--- src/rtl/audio_dac_player.sv ---
// audio_dac_player: one-entry sample buffer feeding a 16-bit-per-channel I2S
// serializer driven by an external codec bit clock and frame clock.
// Optional feature: define AUD_HOLD_LAST_EN to replay the last played sample
// on underflow; without it an underflow frame plays silence.
`timescale 1ns/1ps

module audio_dac_player (
  input  logic        i_clk,
  input  logic        i_rst,
  input  logic        i_bclk,
  input  logic        i_daclrck,
  input  logic        i_en,
  input  logic        mix_audio_valid,
  input  logic [31:0] mix_audio_data,
  output logic        mix_audio_ready,
  output logic        o_aud_dacdat,
  output logic        o_underflow,
  output logic [2:0]  debug
);

  typedef enum logic [1:0] {
    IDLE  = 2'd0,
    LEFT  = 2'd1,
    RIGHT = 2'd2
  } state_t;

  state_t      state, state_next;
  logic [1:0]  bclk_sync, lrck_sync;
  logic        bclk_prev, lrck_prev;
  logic        bclk_fall, lrck_fall, lrck_rise;
  logic        load_left, load_right, go_idle;
  logic        out_of_reset;
  logic        buf_full;
  logic [31:0] buf_data;
  logic [31:0] fill_word, frame_word;
  logic [15:0] shift_reg, right_hold;
  logic [4:0]  bit_cnt;
  logic        accept;

  // Two-flop synchronizers plus one history flop for edge detection.
  // NOTE: sequential state uses non-blocking assignments so every flop samples pre-edge values.
  always_ff @(posedge i_clk or posedge i_rst) begin
    if (i_rst) begin
      bclk_sync <= '0;
      lrck_sync <= '0;
      bclk_prev <= 1'b0;
      lrck_prev <= 1'b0;
    end else begin
      bclk_sync <= {bclk_sync[0], i_bclk};
      lrck_sync <= {lrck_sync[0], i_daclrck};
      bclk_prev <= bclk_sync[1];
      lrck_prev <= lrck_sync[1];
    end
  end

  assign bclk_fall = bclk_prev & ~bclk_sync[1];
  assign lrck_fall = lrck_prev & ~lrck_sync[1];
  assign lrck_rise = ~lrck_prev & lrck_sync[1];

  // State register.
  always_ff @(posedge i_clk or posedge i_rst) begin
    if (i_rst) state <= IDLE;
    else       state <= state_next;
  end

  // Next-state logic: frames start on an LRCK fall; a disable takes effect at the next LRCK edge.
  // NOTE: every output of this block gets a default first so no latch is inferred.
  always_comb begin
    state_next = state;
    load_left  = 1'b0;
    load_right = 1'b0;
    go_idle    = 1'b0;
    case (state)
      IDLE: begin
        if (lrck_fall && i_en) begin
          state_next = LEFT;
          load_left  = 1'b1;
        end
      end
      LEFT: begin
        if (lrck_rise) begin
          if (i_en) begin
            state_next = RIGHT;
            load_right = 1'b1;
          end else begin
            state_next = IDLE;
            go_idle    = 1'b1;
          end
        end
      end
      RIGHT: begin
        if (lrck_fall) begin
          if (i_en) begin
            state_next = LEFT;
            load_left  = 1'b1;
          end else begin
            state_next = IDLE;
            go_idle    = 1'b1;
          end
        end
      end
      default: state_next = IDLE;
    endcase
  end

  // Holds ready low while reset is asserted and for the first cycle after release.
  always_ff @(posedge i_clk or posedge i_rst) begin
    if (i_rst) out_of_reset <= 1'b0;
    else       out_of_reset <= 1'b1;
  end

  // The slot frees up in the same cycle its sample is loaded, so a new sample
  // can be taken while the old one moves into the shifter.
  assign mix_audio_ready = out_of_reset & i_en & (~buf_full | load_left);
  assign accept          = mix_audio_valid & mix_audio_ready;

  // One-entry holding buffer; an acceptance wins over the load-time clear.
  // NOTE: only the valid flag is reset; the data word is never read while the flag is low.
  always_ff @(posedge i_clk or posedge i_rst) begin
    if (i_rst) begin
      buf_full <= 1'b0;
    end else if (accept) begin
      buf_full <= 1'b1;
      buf_data <= mix_audio_data;
    end else if (load_left || go_idle || (state == IDLE && !i_en)) begin
      buf_full <= 1'b0;
    end
  end

`ifdef AUD_HOLD_LAST_EN
  logic [31:0] last_sample;

  // Remembers the last sample actually taken from the buffer for replay on underflow.
  always_ff @(posedge i_clk or posedge i_rst) begin
    if (i_rst)                      last_sample <= '0;
    else if (load_left && buf_full) last_sample <= buf_data;
  end

  assign fill_word = last_sample;
`else
  assign fill_word = '0;
`endif

  assign frame_word = buf_full ? buf_data : fill_word;

  // Serializer: MSB first on each BCLK fall, zeros once 16 bits are out.
  // The bit shifted on the fall that coincides with an LRCK edge is the
  // previous channel's LSB, so the load takes effect for the following fall.
  always_ff @(posedge i_clk or posedge i_rst) begin
    if (i_rst) begin
      shift_reg    <= '0;
      right_hold   <= '0;
      bit_cnt      <= '0;
      o_aud_dacdat <= 1'b0;
      o_underflow  <= 1'b0;
    end else begin
      o_underflow <= load_left & ~buf_full;
      if (bclk_fall)
        o_aud_dacdat <= (state != IDLE && bit_cnt < 5'd16) ? shift_reg[15] : 1'b0;
      if (load_left) begin
        shift_reg  <= frame_word[31:16];
        right_hold <= frame_word[15:0];
        bit_cnt    <= '0;
      end else if (load_right) begin
        shift_reg <= right_hold;
        bit_cnt   <= '0;
      end else if (go_idle) begin
        shift_reg <= '0;
        bit_cnt   <= '0;
      end else if (bclk_fall && state != IDLE && bit_cnt != 5'd16) begin
        shift_reg <= {shift_reg[14:0], 1'b0};
        bit_cnt   <= bit_cnt + 5'd1;
      end
    end
  end

  assign debug = {buf_full, state};

endmodule

--- config.mk ---
export PLATFORM = asap7
export DESIGN_NAME = audio_dac_player
export DESIGN_NICKNAME = d
export VERILOG_FILES = /design/src/rtl/audio_dac_player.sv
export SDC_FILE = /design/constraint.sdc
export NUM_CORES = 1
export LEC_CHECK = 0
export ABC_AREA = 0
export BUFFER_PORTS_ARGS = -buffer_cell BUFx2_ASAP7_75t_R
export CAP_MARGIN = 40
export CELL_PAD_IN_SITES_DETAIL_PLACEMENT = 2
export CELL_PAD_IN_SITES_GLOBAL_PLACEMENT = 2
export CORE_ASPECT_RATIO = 1.75
export CORE_UTILIZATION = 44
export CORNER = BC
export CTS_CLUSTER_SIZE = 10
export DETAILED_ROUTE_END_ITERATION = 6
export PLACE_DENSITY = 0.91
export SYNTH_ARGS = -nofsm -noshare
export SYNTH_HDL_FRONTEND = slang
export SYNTH_SLANG_ARGS = --single-unit
--- constraint.sdc ---
# times in ps, capacitances in fF
create_clock -name i_clk -period 450 [get_ports i_clk]
set_input_delay 90 -clock i_clk [delete_from_list [all_inputs] [get_ports i_clk]]
set_output_delay 90 -clock i_clk [all_outputs]
set_load 5 [all_outputs]
# After elaboration in Yosys (flattened, before gate mapping)
# Index checks and enable logic that the tools add are counted.
# W data, S select, Z words.
[word_totals]
regBits = 81
word_cells = 76
[op_classes]
add_sub_neg = 1
bitwise_logic = 13
reduce_logical = 14
eq_ne = 6
order_cmp = 1
mux = 28
[ops]
columns = ["cell", "count"]
rows = [
  ["$mux W16", 4],
  ["$mux W32", 1],
  ["$mux W5", 4],
  ["$mux W1", 12],
  ["$mux W2", 4],
  ["$and A1 B1 Y1", 7],
  ["$ne A2 B2 Y1 const B", 3],
  ["$pmux W2 S3", 1],
  ["$add A5 B1 Y5 const B", 1],
  ["$logic_and A1 B1 Y1", 5],
  ["$lt A5 B5 Y1 const B", 1],
  ["$ne A5 B5 Y1 const B", 1],
  ["$not A1 Y1", 5],
  ["$pmux W1 S2", 2],
  ["$reduce_bool A2 Y1", 2],
  ["$reduce_bool A4 Y1", 1],
  ["$reduce_and A3 Y1", 1],
  ["$eq A2 B1 Y1 const B", 1],
  ["$eq A2 B2 Y1 const B", 1],
  ["$logic_not A2 Y1", 1],
  ["$logic_or A1 B1 Y1", 2],
  ["$reduce_and A2 Y1", 1],
  ["$logic_not A1 Y1", 1],
  ["$or A1 B1 Y1", 1],
]

# Longest topological paths before layout
# Gate-level depths: netlist of the first run.
[depth]
depth_word = 9
ltp_mapped = 8

# Worst setup path after synthesis of the first run
# Ideal clock, no wire load.
[synth_path]
path_kind = "input port to flip-flop"
from = "input port i_rst"
to = "register buf_data[25]"
setup_ps = 15.1
arrival_time_ps = 311.8
n_path_buf = 2
path_slack_ps = 123.2
cell_stages = 7
cell_sequence = "INVx1 AND2x2 OA211x2 BUFx6f BUFx6f NAND2x1 OA21x2"
[synth_between]
elab_chain_cells = 2
[synth_rtl]
columns = ["element", "line", "text"]
rows = [
  ["from (decl)", "9", "input logic i_rst,"],
  ["$not A1 Y1 (no line)", "--", ""],
  ["$reduce_and A2 Y1 (no line)", "--", ""],
  ["to (signal assigned)", "124", "buf_data <= mix_audio_data;"],
  ["to (decl)", "34", "logic [31:0] buf_data;"],
]
# Every way passes these cells.
# A chain may end at the register's enable or synchronous reset.

# Worst setup path after layout of the first run
[layout_path]
from = "register lrck_prev"
to = "output port mix_audio_ready"
[layout_between]
elab_chain_cells = 6
word_cells_on_any_way = 7
cone_classes = "mux (3); bitwise (3); reduce/logical (1)"
[layout_rtl]
columns = ["element", "line", "text"]
rows = [
  ["from (decl)", "29", "logic bclk_prev, lrck_prev;"],
  ["from (signal assigned)", "52", "lrck_prev <= lrck_sync[1];"],
  ["$and A1 B1 Y1 (*)", "57", "assign lrck_fall = lrck_prev & ~lrck_sync[1];"],
  ["$logic_and A1 B1 Y1", "75", "if (lrck_fall && i_en) begin"],
  ["$mux W1", "75", ""],
  ["$pmux W1 S2 (*)", "73", "case (state)"],
  ["$or A1 B1 Y1 (*)", "114", "assign mix_audio_ready = out_of_reset & i_en & (~buf_full | load_left);"],
  ["$and A1 B1 Y1 (*)", "114", ""],
  ["to (decl)", "15", "output logic mix_audio_ready,"],
]
# Every way passes the cells marked *; elsewhere a longest branch is shown, timed or not.

==> summary.md, run 1 <==
| Metric | Value |
|---|---|
| Worst skew pair latency | `around 47 ps` |
| H-tree levels | `3` |
| Die area | `165 um2` |
| Antenna cell count | `0` |
| FF-to-FF Start | `lrck_prev` |
| Mapped Cells | `around 310` |
| Element type at the critical path start | `register` |
| Global route overflow | `0` |
| Crit-path leading delay family | `buffers and inverters` |
| # DRC | `0` |
| Hold_buf cts | `0` |
| Max clock buf depth | `2` |
| Adder-cell area share of the yosys netlist | `0%` |
| DP Cell Count | `492` |
| Actual slew at the worst max-slew pin | `around 190 ps` |
| Core area | `around 110 um2` |
| Crit end category | `output port` |
| Slowest-stage cell, CP | `DFFASRHQNx1` |
| Via/cell ratio | `6.28` |
| Prevailing post-synth register cell | `DFFASRHQNx1` |
| Final #Nets | `between 400 and 500` |
| Largest family of logic cells by synthesized area | `compound AO/OA/AOI/OAI gates` |
| P per Cell Area | `approximately 13000 nW/um2` |
| Critical path, cell by cell | `INVx1 -> AND4x1 -> BUFx3 -> OA21x2 -> BUFx2` |
| Final setup vio count | `0` |
| Pleak | `27.7 nW` |
| I/O pin cnt | `44` |
| CP max stage delay | `roughly 56 ps` |
| Critical Path Start | `lrck_prev` |
| Crit-path max FO | `20` |
| RePlAce Congestion | `0.524` |
| Non-Filler Instances | `508` |
| Fmax | `3130 MHz` |
| CTS Buf Count | `9` |
| Die X | `around 10 um` |
| Post-route ant nets | `0` |
| Die H | `around 16 um` |
| Synth-to-layout area growth | `15.6%` |
| Largest register FFs | `32` |
| Sequential-to-total area share from yosys stat | `between 50% and 60%` |
| Post-synthesis cell type count | `31` |
| Synthesized cell area | `roughly 51 um2` |
| Routed WL per cell | `1.95 um` |
| Placement Setup Slack | `approximately 140 ps` |
| I/O Buffers | `43` |
| Postcts setup bufs | `0` |
| Complex-gate fraction of the synthesized area | `21.3%` |
| Reg clk slew, reported paths | `18 ps` |
| Slew Limit Fails | `0` |
| First-pass GRT wire length | `between 1.5 and 2 mm` |
| Post-Route WL | `993 um` |
| GRT Util Overall | `about 8%` |
| First drt pass iteration count | `2` |
| Status | `completed` |
| Post-DP HPWL | `approximately 740 um` |
| Final hold vios | `0` |
| PnR Total Power | `between 0.7 and 0.8 mW` |
| Setup WS post-layout | `130 ps` |
| XOR/XNOR Fraction of Synth Area | `0.627%` |
| Simple-Gate Fraction of Synth Area | `17.1%` |
| Worst setup path class | `reg2out` |
| Vias | `~3.2k` |
| Vias in the first global route | `between 3k and 4k` |
| MaxCap Viol Count | `0` |
| Worst hold path class | `reg2reg` |
| Final setup TNS | `0 ps` |
| Clk sink count | `between 80 and 90` |
| Final period util | `between 70% and 80%` |
| # fillers | `around 750` |
| Ys Warns | `2` |
| Hold Startpoint | `bclk_sync[0]` |
| Worst vdd ir | `roughly 0.0024 V` |
| Max-slew headroom | `42.1%` |
| CTS root buf | `BUFx4` |
| Pin count of the biggest net entering global routing | `50` |
| Worst Path Required | `about 360 ps` |
| Initial Utilization | `between 40% and 50%` |
| FP Rows | `between 50 and 60` |
| Final Skew | `3.53 ps` |
| Initial DRC count | `71` |
| Syn_area_per_cell | `between 0.15 and 0.2 um2` |
| Seq cells post-synth | `between 80 and 90` |
| Data arrival, critical path | `between 200 and 250 ps` |
| Post-CTS Resized | `0` |
| Buf+Inv Stages, Crit Path | `3` |
| Post-route minimum period | `~320 ps` |
| CTS tree | `built` |
| RSZ-0062 raised after global routing | `no` |
| Layout cell share with drive strength beyond 1 | `a little over a quarter` |
| Fraction of registers with async set/reset | `about 60%` |
==> kinds of logic (layout without fill, tap and decap cells) <==
group | Yosys count | count (layout)
xor gates and xnor gates | 2 | 2
and+or+nand+nor | 93 | 93
DFF | 81 | 81
buffers and inverters | 41 | 83
other | 1 | 50
AOI/OAI and AO/OA | 95 | 95
==> cell usage after synthesis (3+ instances only) <==
cell type | instances | area (um2)
DFFASRHQNx1 | 49 | 18.6
AO21x1 | 36 | 3.15
NOR2x1 | 34 | 2.97
DFFHQNx1 | 32 | 9.33
OR3x1 | 21 | 1.84
INVx1 | 17 | 0.744
OAI21x1 | 17 | 1.98
AOI21x1 | 13 | 1.52
OA222x2 | 13 | 2.27
BUFx2 | 11 | 0.802
AND2x2 | 10 | 0.875
BUFx6f | 10 | 1.46
NAND2x1 | 9 | 0.787
AND2x4 | 7 | 1.02
AND3x1 | 5 | 0.437
OA21x2 | 5 | 0.510
AO32x1 | 4 | 0.467
AOI22x1 | 3 | 0.437
OA211x2 | 3 | 0.350
==> final timing paths <==
path                                         to  slack [ps]  depth (start not counted)
worst max register to register      buf_data[2]         169                          7
max in group asynchronous              buf_full         332                          3
worst min register to register     bclk_sync[1]          32                          1
worst max-delay path            mix_audio_ready         130                          5
min in group asynchronous          shift_reg[2]          74                          3
worst min-delay path               bclk_sync[1]          32                          1
==> metal layers <==
metal  GRT usage (%)  share of wire, %  wire length [um]
M2              15.3                35               347
M3              17.4                56               553
M4              1.84               5.3                53
M5              3.46               3.9                39
M6                 0                 0                 0
M7                 0                 0                 0
==> power breakdown <==
part / switching [mW] / leakage (nW) / total, mW / internal (mW)
Combinational: 0.0903 / 16.1 / 0.205 / 0.115
Clock: 0.0939 / 1.20 / 0.165 / 0.0713
Sequential: 0.0608 / 10.4 / 0.413 / 0.352
Total: 0.245 / 27.7 / 0.783 / 0.538
==> cell usage in the layout (no fill, tap or decap), types with 7 or more instances in the layout <==
cell type,Yosys,routed
TIEHIx1,1,50
DFFASRHQNx1,49,49
BUFx2,11,44
AO21x1,36,36
NOR2x1,34,34
DFFHQNx1,32,32
OR3x1,21,21
INVx1,17,17
OAI21x1,17,17
OA222x2,13,13
AOI21x1,13,13
AND2x2,10,10
NAND2x1,9,9
BUFx4,0,9
AND2x4,7,7
==> per-stage QoR <==
step / util [%] / instance area, um2 / hold slack (ps)
final: 52.0 / 59.2 / 31.8
after global routing: 52.0 / 59.2 / 32.6
after CTS: 52.0 / 59.2 / 32.1
after detailed placement: 50.6 / 57.6 / 31.9
after global placement: 50.6 / 57.6 / 31.1
after floorplan: - / 53.3 / 30.8
==> cell type report <==
type | count | area (um2) | share of cell area, %
clock buffers | 11 | 1.22 | 2.07
multi-input cells | 190 | 20.0 | 33.8
inverters | 20 | 0.977 | 1.65
repair buffers | 47 | 3.48 | 5.89
tie cells | 50 | 2.19 | 3.70
clock inverters | 5 | 0.365 | 0.616
well taps | 104 | 3.03 | 5.13
flip-flops and latches | 81 | 27.9 | 47.2
Note: power is estimated with default switching activity, not from simulation.
==> inputs of run 2 (changes only) <==
--- a/config.mk
+++ b/config.mk
@@ -11,11 +11,11 @@
 export CELL_PAD_IN_SITES_DETAIL_PLACEMENT = 2
 export CELL_PAD_IN_SITES_GLOBAL_PLACEMENT = 2
 export CORE_ASPECT_RATIO = 1.75
-export CORE_UTILIZATION = 44
+export CORE_UTILIZATION = 41
 export CORNER = BC
 export CTS_CLUSTER_SIZE = 10
 export DETAILED_ROUTE_END_ITERATION = 6
-export PLACE_DENSITY = 0.91
+export PLACE_DENSITY = 0.86
 export SYNTH_ARGS = -nofsm -noshare
 export SYNTH_HDL_FRONTEND = slang
 export SYNTH_SLANG_ARGS = --single-unit
==> constraint.sdc (replaced) <==
# times in ps, capacitances in fF
create_clock -name i_clk -period 334 [get_ports i_clk]
set_input_delay 66.8 -clock i_clk [delete_from_list [all_inputs] [get_ports i_clk]]
set_output_delay 66.8 -clock i_clk [all_outputs]
set_load 5 [all_outputs]
==> run 2 against run 1 <==
Against the previous run: utilization shrank 3.0 points; first-iteration DRC count shrank 4.2%; final cell count is 1.2% higher; register-to-register slack worse by 81 ps; largest power group unchanged.
==> summary.md, run 2 (synthesis results as in run 1) <==
| Metric | Value |
|---|---|
| Status | `completed` |
| Reg clk slew, reported paths | `20 ps (+2 ps)` |
| Most common cell after layout, fill and taps aside | `TIEHIx1` |
| Placement Setup Slack | `93.8 ps (-42.3 ps)` |
| Post-CTS Resized | `0 (unchanged)` |
| Final setup TNS | `0 ps (unchanged)` |
| Wire length on M4 | `36 um (-32%)` |
| Slew Limit Fails | `0 (unchanged)` |
| Hold_buf cts | `0 (unchanged)` |
| Die H | `16.8 um (+3.2%)` |
| Buf+Inv Stages, Crit Path | `1 (-2)` |
| # DRC | `0 (unchanged)` |
| Pin count of the biggest net entering global routing | `50 (unchanged)` |
| Die area | `175 um2 (+6.1%)` |
| Post-route ant nets | `0 (unchanged)` |
| Max clock buf depth | `2 (unchanged)` |
| Fmax | `roughly 3800 MHz` |
| Final #Nets | `439 (+0.46%)` |
| Final hold vios | `0 (unchanged)` |
| Vias in the first global route | `3263 (-2.7%)` |
| Pleak | `28.3 nW (+2.3%)` |
| MaxCap Viol Count | `0 (unchanged)` |
| Largest register FFs | `32 (unchanged)` |
| Setup WS post-layout | `73.1 ps (-57.2 ps)` |
| First-pass GRT wire length | `1.60 mm (-0.99%)` |
| Final setup vio count | `0 (unchanged)` |
| Post-route minimum period | `about 260 ps` |
| Crit-path leading delay family | `flip-flops` |
| Data arrival, critical path | `194 ps (-36 ps)` |
| CTS root buf | `BUFx4` |
| Slowest-stage cell, CP | `DFFASRHQNx1` |
| First drt pass iteration count | `4 (+2)` |
| Actual slew at the worst max-slew pin | `127 ps (-57.9 ps)` |
| Vias | `3149 (-1.3%)` |
| CP max stage delay | `69 ps (+13 ps)` |
| Worst setup path class | `reg2out` |
| WL M3 | `523 um (-5.4%)` |
| FP Rows | `54 (+3.8%)` |
| RSZ-0062 raised after global routing | `no` |
| WL M2 | `361 um (+4.0%)` |
| Crit-path max FO | `7 (-65%)` |
| PnR Total Power | `1.09 mW (+39%)` |
| Clk sink count | `81 (unchanged)` |
| Layout cell share with drive strength beyond 1 | `27.3% (+0.36 points)` |
| Routed WL per cell | `1.87 um (-4.3%)` |
| RePlAce Congestion | `0.560 (+6.8%)` |
| Sequential standard cell area | `27.9 um2 (unchanged)` |
| Synth-to-layout area growth | `16.9%` |
| I/O pin cnt | `44 (unchanged)` |
| CTS Buf Count | `9 (unchanged)` |
| Worst skew pair latency | `48 ps (about the same)` |
| Critical path, cell by cell | `AND4x1 -> OA21x2 -> BUFx2` |
| P per Cell Area | `18200 nW/um2 (+37%)` |
| WHS | `15.8 ps (-16.0 ps)` |
| Post-DP HPWL | `730 um (-0.80%)` |
| Postcts setup bufs | `0 (unchanged)` |
| Post-Route WL | `962 um (-3.1%)` |
| H-tree levels | `3 (unchanged)` |
| Element type at the critical path start | `register` |
| Worst vdd ir | `0.00312 V (+32%)` |
| Worst Path Required | `267 ps (-93 ps)` |
| Most frequent cells in the layout | `TIEHIx1 (50), DFFASRHQNx1 (49), BUFx2 (43)` |
| Antenna cell count | `0 (unchanged)` |
| # fillers | `796 (+6.4%)` |
| I/O Buffers | `43 (unchanged)` |
| Via/cell ratio | `6.13 (-2.4%)` |
| Crit end category | `output port` |
| Max-slew headroom | `60.2% (+18 points)` |
| Global route overflow | `0 (unchanged)` |
| Initial Utilization | `41.9% (-3.1 points)` |
| CTS tree | `built` |
| Core area | `122 um2 (+7.3%)` |
| Area of the multi-input gates | `20.0 um2 (unchanged)` |
| Initial DRC count | `68 (-4.2%)` |
| Final Skew | `3.32 ps (-0.205 ps)` |
| Die X | `10.4 um (+2.9%)` |
| Worst hold path class | `in2reg` |
| GRT Util Overall | `7.15% (-0.69 points)` |
| Final period util | `roughly four fifths` |
[run 2: cell types whose count changed in the layout (fill, tap and decap cells not counted), sizes merged]
cell,previous run,this run
BUF,58,60
[run 2: layout make-up]
class	count	area share, %
tie cells	50	3.66
repair buffers	49	6.22
clock buffers	11	2.46
inverters	20	1.63
clock inverters	5	0.707
multi-input cells	190	33.4
flip-flops and latches	81	46.7
well taps	108	5.27
[run 2: through the flow]
step	cells	instance area, um2	utilization [%]
after global placement	498	57.9	47.5
after global routing	514	59.8	49.0
after floorplan	362	53.3	-
after detailed placement	498	57.9	47.5
final	514	59.8	49.0
after CTS	514	59.8	49.0
[run 2: path summary, 6_finish.rpt]
| path | end | startpoint | slack, ps | cells past startpoint |
|---|---|---|---|---|
| max | mix_audio_ready | state[0] | 73 | 3 |
| min | bclk_sync[0] | i_bclk | 16 | 1 |
| min in group asynchronous | shift_reg[7] | i_rst | 53 | 3 |
| max in group asynchronous | right_hold[5] | i_rst | 246 | 3 |
| min reg2reg | bclk_sync[1] | bclk_sync[0] | 31 | 1 |
| max reg2reg | shift_reg[15] | state[0] | 89 | 5 |
[run 2: report_power, final]
group | total (mW) | switching, mW | leakage (nW) | internal [mW]
Sequential | 0.553 | 0.0788 | 10.4 | 0.474
Combinational | 0.279 | 0.124 | 16.4 | 0.155
Clock | 0.255 | 0.134 | 1.54 | 0.121
Total | 1.09 | 0.337 | 28.3 | 0.750
[run 2: metal layers]
layer	vias to the layer above	global-route usage, %	share of wire, %
M7	-	0	0
M6	0	0	0
M5	0	3.18	4.3
M4	32	1.68	3.7
M3	105	15.6	54
M2	1801	14.4	38
M1	1211	-	-
==> inputs of run 3 (changes only) <==
--- a/config.mk
+++ b/config.mk
@@ -11,11 +11,11 @@
 export CELL_PAD_IN_SITES_DETAIL_PLACEMENT = 2
 export CELL_PAD_IN_SITES_GLOBAL_PLACEMENT = 2
 export CORE_ASPECT_RATIO = 1.75
-export CORE_UTILIZATION = 41
+export CORE_UTILIZATION = 37
 export CORNER = BC
 export CTS_CLUSTER_SIZE = 10
 export DETAILED_ROUTE_END_ITERATION = 6
-export PLACE_DENSITY = 0.86
+export PLACE_DENSITY = 0.82
 export SYNTH_ARGS = -nofsm -noshare
 export SYNTH_HDL_FRONTEND = slang
 export SYNTH_SLANG_ARGS = --single-unit
==> constraint.sdc (replaced) <==
# times in ps, capacitances in fF
create_clock -name i_clk -period 210 [get_ports i_clk]
set_input_delay 42 -clock i_clk [delete_from_list [all_inputs] [get_ports i_clk]]
set_output_delay 42 -clock i_clk [all_outputs]
set_load 5 [all_outputs]
==> run 3 against run 2 <==
Against the previous run: sequential power up 59%; highest routed layer unchanged; non-clock buffer count up 13; via count up 2.7%; clock-buffer cell count up 3; worst setup slack worse by 72 ps.
==> summary.md, run 3 (synthesis results as in run 1) <==
| Metric | Value |
|---|---|
| Reg2reg end | `shift_reg[5]` |
| Crit-path max FO | `2 (-5)` |
| H-tree levels | `3 (unchanged)` |
| I/O pin cnt | `44 (unchanged)` |
| Final instance area | `61.8 um2 (+3.3%)` |
| CTS tree | `built` |
| CTS Buf Count | `9 (unchanged)` |
| Slew Limit Fails | `0 (unchanged)` |
| Largest register FFs | `32 (unchanged)` |
| Final hold vios | `0 (unchanged)` |
| Data arrival, critical path | `167 ps (-27 ps)` |
| GRT Util Overall | `6.82% (-0.33 points)` |
| Core area | `136 um2 (+12%)` |
| Global route overflow | `0 (unchanged)` |
| Post-route minimum period | `between 200 and 250 ps` |
| Worst hold path class | `in2reg` |
| MaxCap Viol Count | `0 (unchanged)` |
| Final Skew | `3.43 ps (+0.108 ps)` |
| Actual slew at the worst max-slew pin | `119 ps (-7.98 ps)` |
| Synth-to-layout area growth | `20.8%` |
| Reg-to-reg slack, setup | `8 ps (-80 ps)` |
| Crit end category | `output port` |
| RSZ-0062 raised after global routing | `yes` |
| Worst skew pair latency | `48 ps (about the same)` |
| Worst Hold Path Cells | `2 (+1)` |
| PnR Total Power | `1.82 mW (+67%)` |
| Most frequent cells in the layout | `TIEHIx1 (50), DFFASRHQNx1 (49), BUFx2 (46)` |
| Post-Route WL | `997 um (+3.6%)` |
| Final period util | `99.6%` |
| Vias in the first global route | `3361 (+3.0%)` |
| Status | `completed` |
| Initial DRC count | `61 (-10%)` |
| Most common cell after layout, fill and taps aside | `TIEHIx1` |
| Register-to-Register Path Depth | `7 (+2)` |
| Final setup vio count | `0 (unchanged)` |
| Non-Filler Instances | `533 (+3.7%)` |
| DP Cell Count | `511 (+2.6%)` |
| FF-to-FF Start | `state[0]` |
| Post-DP HPWL | `724 um (-0.75%)` |
| Reg clk slew, reported paths | `20 ps (about the same)` |
| Pin count of the biggest net entering global routing | `50 (unchanged)` |
| Vias | `3233 (+2.7%)` |
| Via/cell ratio | `6.07 (-0.99%)` |
| CTS root buf | `BUFx4` |
| FP Rows | `57 (+5.6%)` |
| Die H | `17.6 um (+4.6%)` |
| Core Util, Final | `45.3% (-3.7 points)` |
| Worst vdd ir | `0.00630 V (+100%)` |
| Layout cell share with drive strength beyond 1 | `30.1% (+2.7 points)` |
| Routed WL per cell | `1.87 um (about the same)` |
| Post-route ant nets | `0 (unchanged)` |
| Clk sink count | `81 (unchanged)` |
| Pleak | `30.4 nW (+7.1%)` |
| P per Cell Area | `29400 nW/um2 (+62%)` |
| Die X | `10.9 um (+4.3%)` |
| Element type at the critical path start | `register` |
| Worst Path Required | `168 ps (-99 ps)` |
| Max-slew headroom | `62.7% (+2.5 points)` |
| Max clock buf depth | `2 (unchanged)` |
| RePlAce Congestion | `0.530 (-5.3%)` |
| Initial Utilization | `37.5% (-4.4 points)` |
| Hold EP | `bclk_sync[0]` |
| First-pass GRT wire length | `1.66 mm (+3.4%)` |
| Worst setup path class | `reg2out` |
| First drt pass iteration count | `3 (-1)` |
| Die area | `191 um2 (+9.1%)` |
| Placed standard-cell area | `58.9 um2 (+1.7%)` |
| # DRC | `0 (unchanged)` |
| Antenna cell count | `0 (unchanged)` |
| Fmax | `between 4000 and 5000 MHz` |
| Final #Nets | `452 (+3.0%)` |
| I/O Buffers | `43 (unchanged)` |
| Hold Startpoint | `i_bclk` |
## run 3: changes by cell type in the layout (fill, tap and decap cells not counted)
cell,change
BUFx3,+8
BUFx6f,+4
BUFx2,+3
INVx1,-2
BUFx12,+1
BUFx24,+1
BUFx4f,-1
INVx2,+1
INVx4,-1
INVx6,-1
## run 3: metrics by stage
step / hold WS (ps) / setup slack (ps) / setup TNS (ps)
global placement: 31.0 / 7.92 / 0
CTS: 1.04 / 0.114 / 0
floorplan: 30.8 / 8.15 / 0
finish: 2.91 / 0.826 / 0
detailed placement: 31.7 / 4.55 / 0
global route: 0.285 / -4.90 / -4.90
## run 3: cell type report
type                    instances  area (um2)
flip-flops and latches         81        27.9
repair buffers                 62        5.07
well taps                     114        3.32
fillers                       832        74.5
inverters                      20        1.02
tie cells                      50        2.19
clock inverters                 2       0.146
clock buffers                  14        2.17
multi-input cells             190        20.0
## run 3: worst max-delay path, cell delays in order (launching register included)
cell and delay, ps:
DFFASRHQNx1 48, INVx2 10, AND4x1 26, OA21x2 20, BUFx6f 14
## run 3: worst max path at each step
stage	from	endpoint	slack, ps	depth (start not counted)
CTS	lrck_prev	mix_audio_ready	0.1	4
global placement	state[0]	bit_cnt[4]	8	5
detailed placement	state[0]	bit_cnt[4]	5	5
finish	lrck_prev	mix_audio_ready	0.8	4
floorplan	i_rst	buf_data[25]	8	7
global route	lrck_prev	mix_audio_ready	-5	4
## run 3: power breakdown
part           internal, mW  total (mW)  switching (mW)  leakage, nW
Sequential            0.755       0.877           0.122         10.4
Clock                 0.277       0.485           0.208         2.01
Combinational         0.254       0.458           0.203         17.9
Total                  1.29        1.82           0.533         30.4
## run 3: what timing repair did
| item | in CTS | in global routing |
|---|---|---|
| resized for setup | 2 | 2 |
| pin swaps | 1 | 0 |
| setup endpoints to repair | 1 | 1 |
| hold buffers | 2 | 0 |
| setup buffers | 4 | 0 |
| endpoints found under the hold margin | 2 | 0 |
## run 3: routing by layer
| metal | global-route usage (%) | wire [um] |
|---|---|---|
| M2 | 12.9 | 345 |
| M3 | 15.4 | 560 |
| M4 | 1.97 | 52 |
| M5 | 2.81 | 39 |
| M6 | 0 | 0 |
| M7 | 0 | 0 |
